[config.mk]
export PLATFORM = asap7
export DESIGN_NAME = except_commit
export DESIGN_NICKNAME = d
export VERILOG_FILES = /design/src/rtl/except_commit.sv
export SDC_FILE = /design/constraint.sdc
export NUM_CORES = 1
export LEC_CHECK = 0
export ABC_AREA = 1
export ABC_CLOCK_PERIOD_IN_PS = 790
export BUFFER_PORTS_ARGS = -buffer_cell BUFx2_ASAP7_75t_R
export CAP_MARGIN = 5
export CORE_AREA = 1 1 22.2 22.4
export CORNER = TC
export DETAILED_ROUTE_END_ITERATION = 10
export DIE_AREA = 0 0 23.2 23.4
export GPL_ROUTABILITY_DRIVEN = 1
export PLACE_DENSITY = 0.58
export SLEW_MARGIN = 20
export SYNTH_ARGS = -nofsm -noshare
export SYNTH_HDL_FRONTEND = slang
export SYNTH_SLANG_ARGS = --single-unit
[constraint.sdc]
# times in ps, capacitances in fF
create_clock -name clk -period 790 [get_ports clk]
set_clock_uncertainty 20 [all_clocks]
set_input_delay 0 -clock clk [delete_from_list [all_inputs] [get_ports clk]]
set_output_delay 0 -clock clk [all_outputs]
set_load 5 [all_outputs]
[src/rtl/except_commit.sv]
// -----------------------------------------------------------------------------
// except_commit
//
// Commit-stage exception / interrupt / ERTN handler for the two-wide retire
// path. It looks at the two oldest ROB entries each cycle and decides how many
// of them retire. It picks the oldest event, which is an interrupt (slot 0
// only), an exception or an ERTN. From that event it raises one-cycle CSR
// update pulses, a pipeline flush and a front-end redirect. It then blocks
// retirement for FLUSH_CYCLES cycles while the flush drains.
//
// Ports:
//   clk, rst_n               core clock, asynchronous active-low reset
//   retire{0,1}_*            ROB head entries (slot 0 is older)
//   int_pending              enabled interrupt pending
//   EENTRY, TLBRENTRY, ERA   current CSR values
//   retire_ready             high while the block is in IDLE
//   commit{0,1}_en           combinational per-slot retire enables
//   flush, redirect_valid    one-cycle flush / redirect (registered)
//   redirect_pc              redirect target (registered, held)
//   except_TLB_addr_en/_PC   BADV write pulse / value
//   era_we, era_data         ERA write pulse / value
//   estat_we, estat_ecode,
//   estat_esubcode           ESTAT Ecode/EsubCode write pulse / values
//   crmd_except, crmd_ertn   CRMD save-and-enter-kernel / restore pulses
// -----------------------------------------------------------------------------
module except_commit #(
    parameter int FLUSH_CYCLES = 2
) (
    input  logic        clk,
    input  logic        rst_n,
    input  logic        retire0_valid,
    input  logic        retire1_valid,
    input  logic [31:0] retire0_pc,
    input  logic [31:0] retire1_pc,
    input  logic        retire0_exc,
    input  logic        retire1_exc,
    input  logic [5:0]  retire0_ecode,
    input  logic [5:0]  retire1_ecode,
    input  logic [8:0]  retire0_esubcode,
    input  logic [8:0]  retire1_esubcode,
    input  logic [31:0] retire0_vaddr,
    input  logic [31:0] retire1_vaddr,
    input  logic        retire0_ertn,
    input  logic        retire1_ertn,
    input  logic        int_pending,
    input  logic [31:0] EENTRY,
    input  logic [31:0] TLBRENTRY,
    input  logic [31:0] ERA,
    output logic        retire_ready,
    output logic        commit0_en,
    output logic        commit1_en,
    output logic        flush,
    output logic        redirect_valid,
    output logic [31:0] redirect_pc,
    output logic        except_TLB_addr_en,
    output logic [31:0] except_TLB_addr_PC,
    output logic        era_we,
    output logic [31:0] era_data,
    output logic        estat_we,
    output logic [5:0]  estat_ecode,
    output logic [8:0]  estat_esubcode,
    output logic        crmd_except,
    output logic        crmd_ertn
);

    typedef enum logic [0:0] {
        IDLE  = 1'b0,
        DRAIN = 1'b1
    } state_t;

    localparam logic [5:0] ECODE_ADE  = 6'h08;
    localparam logic [5:0] ECODE_TLBR = 6'h3F;

    state_t      state_reg, state_next;
    logic [3:0]  cnt_reg, cnt_next;

    // Decoded event of the current cycle (valid only in IDLE)
    logic        ev;          // any event
    logic        ev_exc;      // exception or interrupt
    logic        ev_ertn;     // ERTN
    logic [5:0]  ev_ecode;
    logic [8:0]  ev_esubcode;
    logic [31:0] ev_pc;
    logic [31:0] ev_vaddr;
    logic        badv_en;
    logic [31:0] badv_val;
    logic [31:0] target_pc;

    // ------------------------------------------------------------------
    // Event selection and commit enables. Commits are suppressed while
    // reset is asserted so nothing retires before the block is running.
    // ------------------------------------------------------------------
    always_comb begin
        commit0_en  = 1'b0;
        commit1_en  = 1'b0;
        ev          = 1'b0;
        ev_exc      = 1'b0;
        ev_ertn     = 1'b0;
        ev_ecode    = 6'h00;
        ev_esubcode = 9'h000;
        ev_pc       = 32'h0;
        ev_vaddr    = 32'h0;
        if (rst_n && state_reg == IDLE && retire0_valid) begin
            if (int_pending) begin
                // Interrupts are only taken in front of the oldest entry
                ev     = 1'b1;
                ev_exc = 1'b1;
                ev_pc  = retire0_pc;
            end else if (retire0_exc) begin
                ev          = 1'b1;
                ev_exc      = 1'b1;
                ev_ecode    = retire0_ecode;
                ev_esubcode = retire0_esubcode;
                ev_pc       = retire0_pc;
                ev_vaddr    = retire0_vaddr;
            end else if (retire0_ertn) begin
                ev         = 1'b1;
                ev_ertn    = 1'b1;
                commit0_en = 1'b1;
            end else begin
                commit0_en = 1'b1;
                if (retire1_valid && retire1_exc) begin
                    ev          = 1'b1;
                    ev_exc      = 1'b1;
                    ev_ecode    = retire1_ecode;
                    ev_esubcode = retire1_esubcode;
                    ev_pc       = retire1_pc;
                    ev_vaddr    = retire1_vaddr;
                end else if (retire1_valid && retire1_ertn) begin
                    ev         = 1'b1;
                    ev_ertn    = 1'b1;
                    commit1_en = 1'b1;
                end else begin
                    commit1_en = retire1_valid;
                end
            end
        end
    end

    // ------------------------------------------------------------------
    // BADV source: fetch-side ADE reports the PC, the memory-side faults
    // report the data address. Interrupts and ERTN never write BADV.
    // ------------------------------------------------------------------
    always_comb begin
        badv_en  = 1'b0;
        badv_val = ev_vaddr;
        if (ev && ev_exc) begin
            case (ev_ecode)
                ECODE_ADE: begin
                    if (ev_esubcode == 9'd0) begin
                        badv_en  = 1'b1;
                        badv_val = ev_pc;
                    end else if (ev_esubcode == 9'd1) begin
                        badv_en = 1'b1;
                    end
                end
                6'h01, 6'h02, 6'h03, 6'h04, 6'h07, 6'h09, ECODE_TLBR: begin
                    badv_en = 1'b1;
                end
                default: badv_en = 1'b0;
            endcase
        end
    end

    always_comb begin
        if (ev_ertn) begin
            target_pc = ERA;
        end else if (ev_ecode == ECODE_TLBR) begin
            target_pc = TLBRENTRY;
        end else begin
            target_pc = EENTRY;
        end
    end

    // ------------------------------------------------------------------
    // FSM: IDLE -> DRAIN on any event. The counter is loaded with
    // FLUSH_CYCLES on entry and DRAIN exits the cycle after it reaches 1.
    // ------------------------------------------------------------------
    always_comb begin
        state_next = state_reg;
        cnt_next   = cnt_reg;
        case (state_reg)
            IDLE: begin
                if (ev) begin
                    state_next = DRAIN;
                    cnt_next   = 4'(FLUSH_CYCLES);
                end
            end
            DRAIN: begin
                if (cnt_reg <= 4'd1) begin
                    state_next = IDLE;
                    cnt_next   = 4'd0;
                end else begin
                    cnt_next = cnt_reg - 4'd1;
                end
            end
            default: begin
                state_next = IDLE;
                cnt_next   = 4'd0;
            end
        endcase
    end

    always_ff @(posedge clk or negedge rst_n) begin
        if (!rst_n) begin
            state_reg <= IDLE;
            cnt_reg   <= 4'd0;
        end else begin
            state_reg <= state_next;
            cnt_reg   <= cnt_next;
        end
    end

    assign retire_ready = (state_reg == IDLE);

    // ------------------------------------------------------------------
    // Registered pulses and held CSR write data. A data register updates
    // only together with its pulse, so it keeps the last written value.
    // ------------------------------------------------------------------
    always_ff @(posedge clk or negedge rst_n) begin
        if (!rst_n) begin
            flush              <= 1'b0;
            redirect_valid     <= 1'b0;
            redirect_pc        <= 32'h0;
            except_TLB_addr_en <= 1'b0;
            except_TLB_addr_PC <= 32'h0;
            era_we             <= 1'b0;
            era_data           <= 32'h0;
            estat_we           <= 1'b0;
            estat_ecode        <= 6'h00;
            estat_esubcode     <= 9'h000;
            crmd_except        <= 1'b0;
            crmd_ertn          <= 1'b0;
        end else begin
            flush              <= ev;
            redirect_valid     <= ev;
            except_TLB_addr_en <= badv_en;
            era_we             <= ev && ev_exc;
            estat_we           <= ev && ev_exc;
            crmd_except        <= ev && ev_exc;
            crmd_ertn          <= ev && ev_ertn;
            if (ev) begin
                redirect_pc <= target_pc;
            end
            if (badv_en) begin
                except_TLB_addr_PC <= badv_val;
            end
            if (ev && ev_exc) begin
                era_data       <= ev_pc;
                estat_ecode    <= ev_ecode;
                estat_esubcode <= ev_esubcode;
            end
        end
    end

endmodule

[asap7_excerpts/config.mk]
# From asap7/config.mk (excerpt)
# The design's config.mk overrides what is set with ?=.
export DONT_USE_CELLS          = *x1p*_ASAP7* *xp*_ASAP7*
export DONT_USE_CELLS          += SDF* ICG*
export MIN_ROUTING_LAYER       ?= M2
export MIN_CLK_ROUTING_LAYER   ?= M4
export MAX_ROUTING_LAYER       ?= M7
[asap7_excerpts/tech.lef]
# From asap7/lef/asap7_tech_1x_201209.lef (excerpt)
LAYER M1
  TYPE ROUTING ;
  DIRECTION VERTICAL ;
  PITCH 0.036 ;
  WIDTH 0.018 ;
END M1
LAYER M2
  TYPE ROUTING ;
  DIRECTION HORIZONTAL ;
  WIDTH 0.018 ;
  PITCH 0.045 0.036 ;
END M2
LAYER M3
  TYPE ROUTING ;
  DIRECTION VERTICAL ;
  PITCH 0.036 ;
  WIDTH 0.018 ;
END M3
LAYER M4
  TYPE ROUTING ;
  DIRECTION HORIZONTAL ;
  PITCH 0.048 ;
  WIDTH 0.024 ;
END M4
LAYER M5
  TYPE ROUTING ;
  DIRECTION VERTICAL ;
  PITCH 0.048 ;
  WIDTH 0.024 ;
END M5
LAYER M6
  TYPE ROUTING ;
  DIRECTION HORIZONTAL ;
  PITCH 0.064 ;
  WIDTH 0.032 ;
END M6
LAYER M7
  TYPE ROUTING ;
  DIRECTION VERTICAL ;
  PITCH 0.064 ;
  WIDTH 0.032 ;
  TYPE ROUTING ;
  DIRECTION VERTICAL ;
END M7
# From asap7/lef/asap7sc7p5t_28_R_1x_220121a.lef (excerpt)
SITE asap7sc7p5t
  CLASS CORE ;
  SIZE 0.054 BY 0.270 ;
END asap7sc7p5t
[asap7_excerpts/setRC.tcl]
# From asap7/setRC.tcl (excerpt)
# kohm/um and fF/um, for estimates until the routed wires are extracted.
set_layer_rc -layer M2 -resistance 4.62311E-02 -capacitance 1.84542E-01
set_layer_rc -layer M3 -resistance 3.63251E-02 -capacitance 1.53955E-01
set_layer_rc -layer M4 -resistance 2.03083E-02 -capacitance 1.89434E-01
set_layer_rc -layer M5 -resistance 1.93005E-02 -capacitance 1.71593E-01
set_layer_rc -layer M6 -resistance 1.18619E-02 -capacitance 1.76146E-01
set_layer_rc -layer M7 -resistance 1.25311E-02 -capacitance 1.47030E-01
set_wire_rc -signal -resistance 3.23151E-02 -capacitance 1.73323E-01
set_wire_rc -clock -resistance 5.13971E-02 -capacitance 1.44549E-01
[asap7_excerpts/cells.lib]
/* An excerpt, not the whole library; the values are those that the flow read. Cells: for some kinds
   of gate, the type with the most total area after synthesis of run 1. It also covers part of the
   worst setup path after layout of run 1. Delay tables are given for some arcs of that path, cut to
   the rows and columns near its slews and loads. Where several tables fit an arc's edges, the
   slowest sets its delay; tables that set no delay on this path are left out. Further tables are
   examples, with their first few index points only. All files have the units and conditions of the
   first. Other cells, attributes and tables are omitted. */
/* asap7/lib/NLDM/asap7sc7p5t_AO_RVT_TT_nldm_211120.lib.gz */
library (asap7sc7p5t_AO_RVT_TT_nldm_211120) {
  delay_model : table_lookup;
  capacitive_load_unit (1,ff);
  leakage_power_unit : "1pW";
  time_unit : "1ps";
  voltage_unit : "1V";
  nom_temperature : 25;
  nom_voltage : 0.7;
  operating_conditions (PVT_0P7V_25C) {
    process : 1;
    temperature : 25;
    voltage : 0.7;
  }
  lu_table_template (delay_template_7x7_x1) {
    variable_1 : input_net_transition;
    variable_2 : total_output_net_capacitance;
  }
  cell (AO21x1_ASAP7_75t_R) {
    area : 0.08748;
    leakage_power () {
      value : 121.333;
    }
    pin (Y) {
      direction : output;
      function : "(A1 * A2) + (B)";
      max_capacitance : 46.08;
    }
    pin (A1) {
      direction : input;
      capacitance : 0.556025;
    }
    pin (A2) {
      direction : input;
      capacitance : 0.57002;
    }
    pin (B) {
      direction : input;
      capacitance : 0.570737;
    }
  }
  cell (AOI21x1_ASAP7_75t_R) {
    area : 0.11664;
    pin (Y) {
      direction : output;
      function : "(!A1 * !B) + (!A2 * !B)";
      max_capacitance : 23.04;
      timing () {
        related_pin : "B";
        timing_sense : negative_unate;
        timing_type : combinational;
        when : "(A1 * !A2)";
        cell_rise (delay_template_7x7_x1) {
          index_1 ("40, 80");
          index_2 ("1.44, 2.88, 5.76");
          values ( \
            "23.2923, 30.0869, 41.5055", \
            "30.3837, 39.5375, 54.1464" \
          );
        }
      }
    }
    pin (A1) {
      direction : input;
      capacitance : 1.11252;
    }
    pin (A2) {
      direction : input;
      capacitance : 0.963289;
    }
    pin (B) {
      direction : input;
      capacitance : 1.13437;
    }
  }
}
/* asap7/lib/NLDM/asap7sc7p5t_INVBUF_RVT_TT_nldm_220122.lib.gz */
library (asap7sc7p5t_INVBUF_RVT_TT_nldm_211120) {
  lu_table_template (delay_template_7x7_x1) {
    variable_1 : input_net_transition;
    variable_2 : total_output_net_capacitance;
  }
  cell (BUFx6f_ASAP7_75t_R) {
    area : 0.1458;
    pin (Y) {
      direction : output;
      function : "A";
      max_capacitance : 184.32;
      timing () {
        related_pin : "A";
        timing_sense : positive_unate;
        timing_type : combinational;
        cell_rise (delay_template_7x7_x1) {
          index_1 ("160, 320");
          index_2 ("23.04, 46.08, 92.16");
          values ( \
            "55.9021, 71.342, 102.21", \
            "68.4044, 83.7605, 114.497" \
          );
        }
      }
    }
    pin (A) {
      direction : input;
      capacitance : 1.20287;
    }
  }
  cell (INVx1_ASAP7_75t_R) {
    area : 0.04374;
    pin (Y) {
      direction : output;
      function : "!A";
      max_capacitance : 46.08;
      timing () {
        related_pin : "A";
        timing_sense : negative_unate;
        timing_type : combinational;
        cell_rise (delay_template_7x7_x1) {
          index_1 ("10, 20, 40");
          index_2 ("11.52, 23.04");
          values ( \
            "51.4415, 96.774", \
            "55.0418, 100.506", \
            "62.513, 107.798" \
          );
        }
      }
    }
    pin (A) {
      direction : input;
      capacitance : 0.619928;
    }
  }
}
/* asap7/lib/NLDM/asap7sc7p5t_OA_RVT_TT_nldm_211120.lib.gz */
library (asap7sc7p5t_OA_RVT_TT_nldm_211120) {
  cell (OAI21x1_ASAP7_75t_R) {
    area : 0.11664;
    leakage_power () {
      value : 140.085;
    }
    pin (Y) {
      direction : output;
      function : "(!A1 * !A2) + (!B)";
      max_capacitance : 46.08;
    }
    pin (A1) {
      direction : input;
      capacitance : 1.1124;
    }
    pin (A2) {
      direction : input;
      capacitance : 0.952497;
    }
    pin (B) {
      direction : input;
      capacitance : 1.25069;
    }
  }
}
/* asap7/lib/NLDM/asap7sc7p5t_SEQ_RVT_TT_nldm_220123.lib */
library (asap7sc7p5t_SEQ_RVT_TT_nldm_220123) {
  lu_table_template (delay_template_7x7) {
    variable_1 : input_net_transition;
    variable_2 : total_output_net_capacitance;
  }
  power_lut_template (passive_power_template_7x1) {
    variable_1 : input_transition_time;
  }
  cell (DFFASRHQNx1_ASAP7_75t_R) {
    area : 0.37908;
    leakage_power () {
      value : 288.555;
    }
    pin (QN) {
      direction : output;
      function : "IQN";
      max_capacitance : 46.08;
      timing () {
        related_pin : "CLK";
        timing_sense : non_unate;
        timing_type : rising_edge;
        cell_rise (delay_template_7x7) {
          index_1 ("5, 10, 20, 40");
          index_2 ("5.76, 11.52");
          values ( \
            "79.1087, 103.387", \
            "80.8384, 105.117", \
            "84.197, 108.496", \
            "89.7751, 114.05" \
          );
        }
      }
    }
    pin (CLK) {
      direction : input;
      capacitance : 0.462899;
      internal_power () {
        when : "(!D * !RESETN * !SETN * !QN)";
        rise_power (passive_power_template_7x1) {
          index_1 ("5, 10, 20");
          values ( \
            "0.267014, 0.264108, 0.259228" \
          );
        }
      }
    }
    pin (D) {
      direction : input;
      capacitance : 0.561679;
    }
    pin (RESETN) {
      direction : input;
      capacitance : 0.73979;
    }
    pin (SETN) {
      direction : input;
      capacitance : 1.07945;
    }
    ff (IQN,IQNN) {
      clear : "!SETN";
      clocked_on : "CLK";
      next_state : "!D";
      preset : "!RESETN";
    }
  }
}
/* asap7/lib/NLDM/asap7sc7p5t_SIMPLE_RVT_TT_nldm_211120.lib.gz */
library (asap7sc7p5t_SIMPLE_RVT_TT_nldm_211120) {
  lu_table_template (delay_template_7x7_x1) {
    variable_1 : input_net_transition;
    variable_2 : total_output_net_capacitance;
  }
  cell (NAND2x1_ASAP7_75t_R) {
    area : 0.08748;
    leakage_power () {
      value : 91.2355;
    }
    pin (Y) {
      direction : output;
      function : "(!A) + (!B)";
      max_capacitance : 46.08;
    }
    pin (A) {
      direction : input;
      capacitance : 0.990183;
    }
    pin (B) {
      direction : input;
      capacitance : 0.990331;
    }
  }
  cell (NAND2x2_ASAP7_75t_R) {
    area : 0.1458;
    pin (Y) {
      direction : output;
      function : "(!A) + (!B)";
      max_capacitance : 92.16;
      timing () {
        related_pin : "B";
        timing_sense : negative_unate;
        timing_type : combinational;
        cell_rise (delay_template_7x7_x1) {
          index_1 ("20, 40");
          index_2 ("1.44, 2.88");
          values ( \
            "13.4508, 16.9193", \
            "17.9853, 22.6464" \
          );
        }
      }
    }
    pin (A) {
      direction : input;
      capacitance : 1.92205;
    }
    pin (B) {
      direction : input;
      capacitance : 2.03952;
    }
  }
  cell (NOR2x2_ASAP7_75t_R) {
    area : 0.1458;
    pin (Y) {
      direction : output;
      function : "(!A * !B)";
      max_capacitance : 92.16;
      timing () {
        related_pin : "A";
        timing_sense : negative_unate;
        timing_type : combinational;
        cell_rise (delay_template_7x7_x1) {
          index_1 ("10, 20, 40");
          index_2 ("23.04, 46.08");
          values ( \
            "53.3391, 98.3042", \
            "56.1678, 101.148", \
            "61.5099, 106.616" \
          );
        }
        cell_fall (delay_template_7x7_x1) {
          index_1 ("160, 320");
          index_2 ("1.44, 2.88");
          values ( \
            "32.8852, 39.7277", \
            "44.9719, 53.9471" \
          );
        }
      }
    }
    pin (A) {
      direction : input;
      capacitance : 1.93079;
    }
    pin (B) {
      direction : input;
      capacitance : 2.05083;
    }
  }
}
-- After elaboration in Yosys (flattened, before gate mapping)
Cells that the tools add are included.
Widths: inputs -> output; s select.
- memory bits (writable): 0
- bits of input ports: 263
- memories kept: 0
- word-level logic and storage cells: 92
- output and inout bits: 121
- flip-flop bits (word level): 120
- bits in latches: 0
- memory bits (read-only): 0
- $add $sub $neg: 1
- equal/unequal tests: 10
- muxes and demuxes: 60
- magnitude comparators: 1
- divide/modulo/power cells: 0
- reductions and logical operators: 8
- shift-type cells: 0
- bitwise operators: 1
- multipliers: 0
- operator list (operator ; number):
    $mux 32 ; 15
    $mux 9 ; 5
    $mux 1 ; 30
    $mux 6 ; 5
    $eq 6x2->1 const B ; 2
    $eq 6x3->1 const B ; 2
    $eq 6x4->1 const B ; 2
    $eq 9x1->1 const B ; 1
    $logic_not 9->1 ; 1
    $mux 4 ; 2
    $pmux 4 s2 ; 1
    $reduce_or 7->1 ; 1
    $eq 6x1->1 const B ; 1
    $eq 6x6->1 const B ; 1
    $logic_and 1x1->1 ; 6
    $le 4x1->1 const B ; 1
    $pmux 1 s2 ; 2
    $sub 4x1->4 const B ; 1
    $ne 2x1->1 const B ; 1
    $not 1->1 ; 1

-- Logic depth before layout (Yosys ltp)
Gate-level depths: netlist of run 1.
- depth in word-level cells: 11
- depth in mapped cells: 14
- gate-level depth less buffers: 12

-- Worst setup path after synthesis of run 1
Ideal clock, no wire load.
- path type: flip-flop to flip-flop
- start point: register state_reg
- end point: register except_TLB_addr_PC[10]
- path buffers: 2
- data required time: 748.8 ps
- setup slack: 354.4 ps
- library setup time: 21.2 ps
- clock period less this slack: 435.6 ps
- arrival time: 394.3 ps
- stages on the path, launching flop included: 14
- cells stage by stage: DFFASRHQNx1 NAND3x2 NOR2x2 INVx3 BUFx6f AOI21x1 NOR2x2 INVx1 NOR2x1 AOI21x1 NAND3x2 BUFx3 NAND2x1 NAND2x2
- cells in the longest elaborated chain, start to end: 9
- elaborated cells on any way between the ends: 28
- those cells by class: 9 x eq/ne; 13 x mux; 1 x bitwise; 5 x reduce/logical
- ends and longest elaborated chain (item ; RTL line ; RTL):
    from (decl) ; 74 ; state_t state_reg, state_next;
    from (signal assigned) ; 209 ; state_reg <= state_next;
    $not 1->1 (*) ; - ;
    $logic_and 1x1->1 (*) (2 in series) ; 103 ; if (rst_n && state_reg == IDLE && retire0_valid) begin
    $mux 9 ; 103 ;
    $eq 9x1->1 ; 153 ; end else if (ev_esubcode == 9'd1) begin
    $mux 1 ; 153 ;
    $mux 1 ; 150 ; if (ev_esubcode == 9'd0) begin
    $pmux 1 s2 ; 148 ; case (ev_ecode)
    $mux 1 ; 147 ; if (ev && ev_exc) begin
    to (signal assigned) ; 246 ; except_TLB_addr_PC <= badv_val;
    to (decl) ; 56 ; output logic [31:0] except_TLB_addr_PC,
Every way passes the cells marked *; elsewhere a longest branch is shown, timed or not.
A chain may end at the register's enable or synchronous reset.

-- Final worst setup path of run 1
- start point: register state_reg
- end point: register except_TLB_addr_PC[30]
Same word-level chain as after synthesis.

-- The excerpt's cells in the synthesized netlist of run 1
- instances and area (cell type ; number ; area of all instances (um^2)):
    DFFASRHQNx1 ; 120 ; 45.490
    NAND2x1 ; 117 ; 10.235
    AO21x1 ; 107 ; 9.360
    OAI21x1 ; 71 ; 8.281
    INVx1 ; 177 ; 7.742
    AOI21x1 ; 57 ; 6.648
    NAND2x2 ; 33 ; 4.811
    NOR2x2 ; 5 ; 0.729
    BUFx6f ; 1 ; 0.146
    types not in the excerpt (20) ; 312 ; 39.104
    all cells ; 1000 ; 132.547

-- Cell delays on the worst setup path of the routed design of run 1
Extracted parasitics: loads include the wires, and delays are computed at the effective capacitance, not at the whole load.
- path type: flip-flop to flip-flop
- launch clock arrival: 85.3 ps
- arcs (cell type ; timing arc ; transitions ; wire delay to the input (ps) ; input transition (ps) ; fanout ; output load (fF) ; cell delay (ps) ; arrival at the output (ps)):
    DFFASRHQNx1 ; CLK->QN ; rise->rise ; 0.0 ; 12.9 ; 6 ; 6.95 ; 86.6 ; 171.9
    NAND3x2 ; A->Y ; rise->fall ; 0.4 ; 75.2 ; 3 ; 4.65 ; 25.5 ; 197.8
    NOR2x2 ; B->Y ; fall->rise ; 0.3 ; 34.0 ; 36 ; 27.17 ; 63.4 ; 261.5
    INVx3 ; A->Y ; rise->fall ; 5.8 ; 133.8 ; 15 ; 17.92 ; 55.4 ; 322.6
    AOI21x1 ; B->Y ; fall->rise ; 3.0 ; 79.3 ; 4 ; 3.76 ; 43.7 ; 369.3
    NOR3x1 ; B->Y ; rise->fall ; 0.4 ; 54.5 ; 3 ; 3.28 ; 34.9 ; 404.6
    INVx1 ; A->Y ; fall->rise ; 0.2 ; 37.8 ; 11 ; 16.73 ; 77.9 ; 482.6
    NOR2x2 ; A->Y ; rise->fall ; 2.2 ; 161.1 ; 1 ; 1.99 ; 35.5 ; 520.4
    NOR2x2 ; A->Y ; fall->rise ; 0.1 ; 37.1 ; 13 ; 33.34 ; 77.6 ; 598.2
    BUFx6f ; A->Y ; rise->rise ; 7.1 ; 160.3 ; 11 ; 29.13 ; 56.3 ; 661.6
    NAND3x2 ; A->Y ; rise->fall ; 7.9 ; 58.7 ; 1 ; 2.09 ; 16.7 ; 686.2
    NAND2x2 ; B->Y ; fall->rise ; 0.2 ; 24.4 ; 1 ; 0.69 ; 12.5 ; 698.8
- arrival time: 698.9 ps
- data required time: 835.0 ps
- setup slack: 136.1 ps

==> impl_metrics.py, run 1 <==
metrics = {
    "run_status": {
        "status": "completed",
    },
    "timing": {
        "final_max_slew_viol_count": 0,
        "max-slew-margin-rel": 0.235,
        "min_period_ps": 654,
        "tns_ps": 0,
        "period_share": 0.828,
        "rsz0062_at_grt": "no",
        "finalSetupViolations": 0,
        "finalHoldViolations": 0,
        "worst_slew_pin_slew_ps": 245,
        "timing.hold.ws_ps": 0.771,
        "max_freq_mhz": 1530,
    },
    "clock_network": {
        "cts-resized-gates": 0,
        "cts_post_setup_buffers_inserted": 0,
        "cts_buffer_depth": 2,
        "cts-root-buf": "BUFx4",
        "htree_levels": 4,
        "clkLatencyLatePin_ps": 86,
        "tritoncts": "built",
        "cts.sinks": 120,
        "cts_made_buffers": 17,
        "clk_pin_slew_ps": 15,
    },
    "global_route": {
        "grt_pass1_wl_mm": 6.54,
        "track_usage": 0.0971,
        "grt_max_degree": 92,
        "grt_overflow": 0,
        "grt_pass1_vias": 12100,
    },
    "critical_path": {
        "end_kind": "flip-flop",
        "path_cells": "NAND3x2, NOR2x2, INVx3, AOI21x1, NOR3x1, INVx1, NOR2x2, NOR2x2, BUFx6f, NAND3x2, NAND2x2",
        "crit_buf_inv": 3,
        "cp.arrival_ps": 699,
        "critPathKind": "reg2reg",
        "critical_path.top_delay_family": "simple AND/OR/NAND/NOR gates",
        "worst-path-max-fanout": 36,
        "slowest_delay_ps": 87,
        "path_common_cell": "NOR2x2",
        "crit_slowest_cell": "DFFASRHQNx1",
        "crit_path_start_kind": "flip-flop",
        "cp.required_ps": 835,
    },
    "detailed_routing": {
        "drt_iter0_markers": 211,
        "drc": 0,
        "drtPass1Iterations": 4,
        "post_drt_via_cell_ratio": 6.10,
        "drtAntennaViolNets": 0,
        "wirelength_mm": 4.76,
        "route.detailed.wl_per_inst_um": 2.03,
        "vias": 14300,
    },
    "layout": {
        "antenna-diode-count": 0,
        "reg_top3": "era_data x32, except_TLB_addr_PC x32, redirect_pc x32",
        "fill_cells": 2304,
        "layout-drive-gt1-share": 0.600,
        "instances_no_fill": 2348,
        "fin_nets": 2444,
        "syn2layout_area_growth_pct": 68.3,
    },
    "placement": {
        "place_hpwl_mm": 3.09,
        "post-place-cells": 1599,
        "gp_congestion": 0.568,
        "io_buffer_count": 383,
    },
    "synthesis": {
        "synth_area_um2": 133,
        "ys.flop_type": "DFFASRHQNx1",
        "synthTopCellsByArea": "DFFASRHQNx1 (34%), NAND2x1 (7.7%), AO21x1 (7.1%), NAND3x2 (7.0%), OAI21x1 (6.2%)",
        "synth_most_common_cell": "INVx1",
        "synth.top_cells.by_count": "INVx1 (177), DFFASRHQNx1 (120), NAND2x1 (117)",
        "synthArstFlopShare": 1.00,
        "ys_seq_area_frac": 0.343,
        "yosysTopAreaCell": "DFFASRHQNx1",
        "yosysWarnings": 1,
        "synth_top_area_share": 0.343,
        "syn_area_per_cell_um2": 0.133,
        "synth_cell_types": 29,
        "synth_cells": 1000,
        "synth-seq-cells": 120,
    },
    "power_and_ir_drop": {
        "power_density_mw_per_mm2": 4730,
        "peakVddDrop_v": 0.00286,
        "power_mw": 1.05,
        "p_leak_nw": 189,
    },
    "die": {
        "start_util": 0.297,
        "coreArea_um2": 446,
        "die_y_um": 23.4,
        "fp.dieW_um": 23.2,
        "ios": 384,
        "num_rows": 78,
        "dieArea_um2": 543,
    },
    "min_path": {
        "hold_path_class": "in2reg",
    },
    "job": {
        "cap_violations": 0,
    },
}
==> metal layers <==
metal | GRT usage | routed length [um] | vias to the layer above
M3 | 0.194 | 2350 | 955
M6 | 0 | 0 | 6
M5 | 0.0419 | 336 | 8
M4 | 0.0364 | 477 | 306
M2 | 0.205 | 1590 | 7573
M7 | 0 | 0 | -
M1 | - | - | 5474
==> stage by stage <==
stage                util  setup slack (ps)  cell area [um^2]
floorplan               -               354               138
global placement    0.371               143               166
detailed placement  0.371               138               166
CTS                 0.436               141               195
global route        0.501               109               223
finish              0.501               136               223
==> area by class of cell <==
type,instances,area [um^2],area share
inverter,178,7.86,0.0352
sequential,120,45.5,0.204
tie,120,5.25,0.0235
timing repair buffer,1117,81.9,0.367
clock buffer,30,5.15,0.0231
multi-input combinational,627,72.9,0.327
tap,156,4.55,0.0204
==> kinds of logic after synthesis <==
kind of cell | Yosys count | synth area share
buffers and inverters | 252 | 0.106
AO/OA/AOI/OAI | 344 | 0.291
flip-flops | 120 | 0.343
AND/OR/NAND/NOR | 283 | 0.259
other | 1 | 0.000330
==> worst paths after layout <==
path                               startpoint                endpoint  slack, ps  cells past startpoint
min in group asynchronous               rst_n         redirect_pc[28]          3                      6
worst min register to register     cnt_reg[3]              cnt_reg[3]         39                      1
worst min-delay path            retire0_pc[5]             era_data[5]        0.8                      7
max in group asynchronous               rst_n  except_TLB_addr_PC[26]        577                      7
worst max-delay path                state_reg  except_TLB_addr_PC[30]        136                     11
worst max register to register      state_reg  except_TLB_addr_PC[30]        136                     11
==> where the power goes <==
part / internal [mW] / total [mW] / switching (mW)
Clock: 0.129 / 0.203 / 0.0732
Combinational: 0.269 / 0.573 / 0.304
Sequential: 0.244 / 0.279 / 0.0356
==> placed cells by master (no fill, tap or decap), types with 5 or more instances in the layout <==
cell         synthesis  routed
BUFx10               0      20
NAND3x1              7       7
AOI22x1             32      32
NOR2x2               5       5
AOI21x1             57      57
OAI21x1             71      71
NOR2x1              20      20
INVx1              177     175
OAI22x1              7       7
BUFx3               10      11
TIEHIx1              1     120
AND2x2              61      61
OA211x2             33      33
AO21x1             107     107
DFFASRHQNx1        120     120
NAND3x2             32      32
NAND2x1            117     117
BUFx2               58    1107
AO22x1              33      33
NAND2x2             33      33
==> worst reg2reg max path, stage by stage (launching register included) <==
cell	delay (ps)
DFFASRHQNx1	87
NAND3x2	26
NOR2x2	64
INVx3	61
AOI21x1	47
NOR3x1	35
INVx1	78
NOR2x2	38
NOR2x2	78
BUFx6f	63
NAND3x2	25
NAND2x2	13
==> timing repair <==
action,CTS,global route
hold buffers,327,392
endpoints found under the hold margin,236,110
endpoints found under the setup margin,0,0
Power figures use the tool's default switching activity.
==> inputs of run 2 (changes only) <==
ABC_CLOCK_PERIOD_IN_PS = 590   (was 790)
PLACE_DENSITY = 0.59   (was 0.58)
clock period = 590 ps   (was 790 ps; I/O delays follow)
==> impl_metrics.py, run 2 (synthesis results as in run 1) <==
metrics = {
    "run_status": {
        "status": "finished, violations left",
        "violations": "negative hold slack",
    },
    "power_and_ir_drop": {
        "peakVddDrop_v": 0.00420,
        "power_density_mw_per_mm2": 6370,
        "p_leak_nw": 193,
    },
    "global_route": {
        "grt_max_degree": 116,
        "grt_pass1_wl_mm": 6.53,
        "use_m2": 0.205,
        "grtUsagem4": 0.0323,
        "top_usage_layer": "M2",
        "grt_util_m3": 0.187,
        "track_usage": 0.0966,
        "grt_pass1_vias": 12200,
        "grt_overflow": 0,
    },
    "min_path": {
        "min_from": "retire0_ecode[1]",
        "hold_path_class": "in2reg",
        "holdPathStages": 6,
        "min_to": "estat_ecode[1]",
    },
    "clock_network": {
        "tritoncts": "built",
        "cts_made_buffers": 17,
        "clkLatencyLatePin_ps": 87,
        "clk_pin_slew_ps": 14,
        "cts_hold_buf": 331,
        "htree_levels": 4,
        "cts_buffer_depth": 2,
        "cts.sinks": 120,
        "cts_post_setup_buffers_inserted": 0,
        "cts-root-buf": "BUFx4",
        "cts-resized-gates": 0,
    },
    "timing": {
        "finalHoldViolations": 3,
        "max-slew-margin-rel": 0.285,
        "tns_ps": 0,
        "final_max_slew_viol_count": 0,
        "min_period_ps": 559,
        "finalSetupViolations": 0,
        "worst_slew_pin_slew_ps": 229,
        "rsz0062_at_grt": "no",
        "timing.hold.ws_ps": -11.9,
        "period_share": 0.947,
        "max_freq_mhz": 1790,
    },
    "critical_path": {
        "cp.arrival_ps": 606,
        "rr_endpoint": "redirect_pc[7]",
        "end_kind": "flip-flop",
        "timing.rr.start": "state_reg",
        "cp.required_ps": 637,
        "critPathKind": "reg2reg",
        "worst-path-max-fanout": 32,
        "crit_path_start_kind": "flip-flop",
        "r2r_setup_slack_ps": 31,
        "r2r_cells": 16,
    },
    "die": {
        "die_y_um": 23.4,
        "start_util": 0.297,
        "dieArea_um2": 543,
        "fp.dieW_um": 23.2,
        "num_rows": 78,
        "coreArea_um2": 446,
        "ios": 384,
    },
    "detailed_routing": {
        "drtAntennaViolNets": 0,
        "route.detailed.wl_per_inst_um": 2.01,
        "drtPass1Iterations": 4,
        "vias": 14400,
        "drt_iter0_markers": 135,
        "post_drt_via_cell_ratio": 6.10,
        "wirelength_mm": 4.75,
        "drc": 0,
    },
    "layout": {
        "final_cell_area_um2": 225,
        "fin_nets": 2455,
        "instances_no_fill": 2361,
        "antenna-diode-count": 0,
        "final_cell_mix": "BUFx2 (1110), INVx1 (174), DFFASRHQNx1 (120), TIEHIx1 (120), NAND2x1 (117)",
        "syn2layout_area_growth_pct": 70.0,
        "final_common_cell": "BUFx2",
        "layout-drive-gt1-share": 0.603,
        "utilization": 0.506,
        "reg_top3": "era_data x32, except_TLB_addr_PC x32, redirect_pc x32",
    },
    "placement": {
        "placed_area_um2": 166,
        "io_buffer_count": 383,
        "place_hpwl_mm": 3.08,
        "post-place-cells": 1602,
        "gp_congestion": 0.577,
    },
    "job": {
        "cap_violations": 0,
    },
}
==> run 2: cell count changes in the layout (fill, tap and decap cells not counted), sizes merged <==
cell	previous run	this run
BUF	1147	1157
INV	178	181
==> run 2: layer usage <==
| layer | vias to the layer above | part of all wire | routed length (um) |
|---|---|---|---|
| M7 | - | 0 | 0 |
| M6 | 4 | 0 | 0 |
| M5 | 6 | 0.073 | 346 |
| M4 | 296 | 0.099 | 468 |
| M3 | 985 | 0.49 | 2310 |
| M2 | 7613 | 0.34 | 1620 |
| M1 | 5497 | - | - |
==> run 2: cell type report <==
type                       instances  area (um^2)
clock inverter                     3        0.233
fill                            2220          220
clock buffer                      29         5.34
inverter                         178         7.87
multi-input combinational        627         72.9
tap                              156         4.55
sequential                       120         45.5
timing repair buffer            1128         83.7
tie                              120         5.25
==> run 2: stage by stage <==
step	power, mW	hold WS, ps	worst slack [ps]
2_1_floorplan	0.761	-41.2	154
3_3_place_gp	0.924	-16.7	62.6
3_5_place_dp	0.927	-16.5	51.9
4_1_cts	1.32	-55.6	77.6
5_1_grt	1.48	-13.9	12.3
6_report	1.44	-11.9	31.0
==> run 2: how the worst max path moves through the flow <==
stage | endpoint | start | cells after the start
finish | redirect_pc[7] | state_reg | 16
detailed placement | except_TLB_addr_PC[26] | retire0_exc | 13
global route | redirect_pc[7] | state_reg | 16
floorplan | except_TLB_addr_PC[10] | state_reg | 13
global placement | except_TLB_addr_PC[27] | retire0_exc | 13
CTS | except_TLB_addr_PC[26] | state_reg | 11
==> run 2: power by group <==
group	internal, mW	total [mW]	switching [mW]
clock network	0.184	0.288	0.104
registers	0.326	0.374	0.0478
logic	0.365	0.774	0.409
total	0.875	1.44	0.560
==> run 2: worst max-delay path, stage by stage, from the launching register on <==
cell and delay [ps]:
DFFASRHQNx1 89, NAND3x2 38, NOR2x2 22, INVx3 32, NOR2x1 38, NAND2x1 26, INVx1 17, NAND2x2 17
BUFx3 57, NAND2x1 18, BUFx2 25, AO21x1 22, BUFx2 21, AOI22x1 13, BUFx2 21, BUFx2 16
BUFx2 16
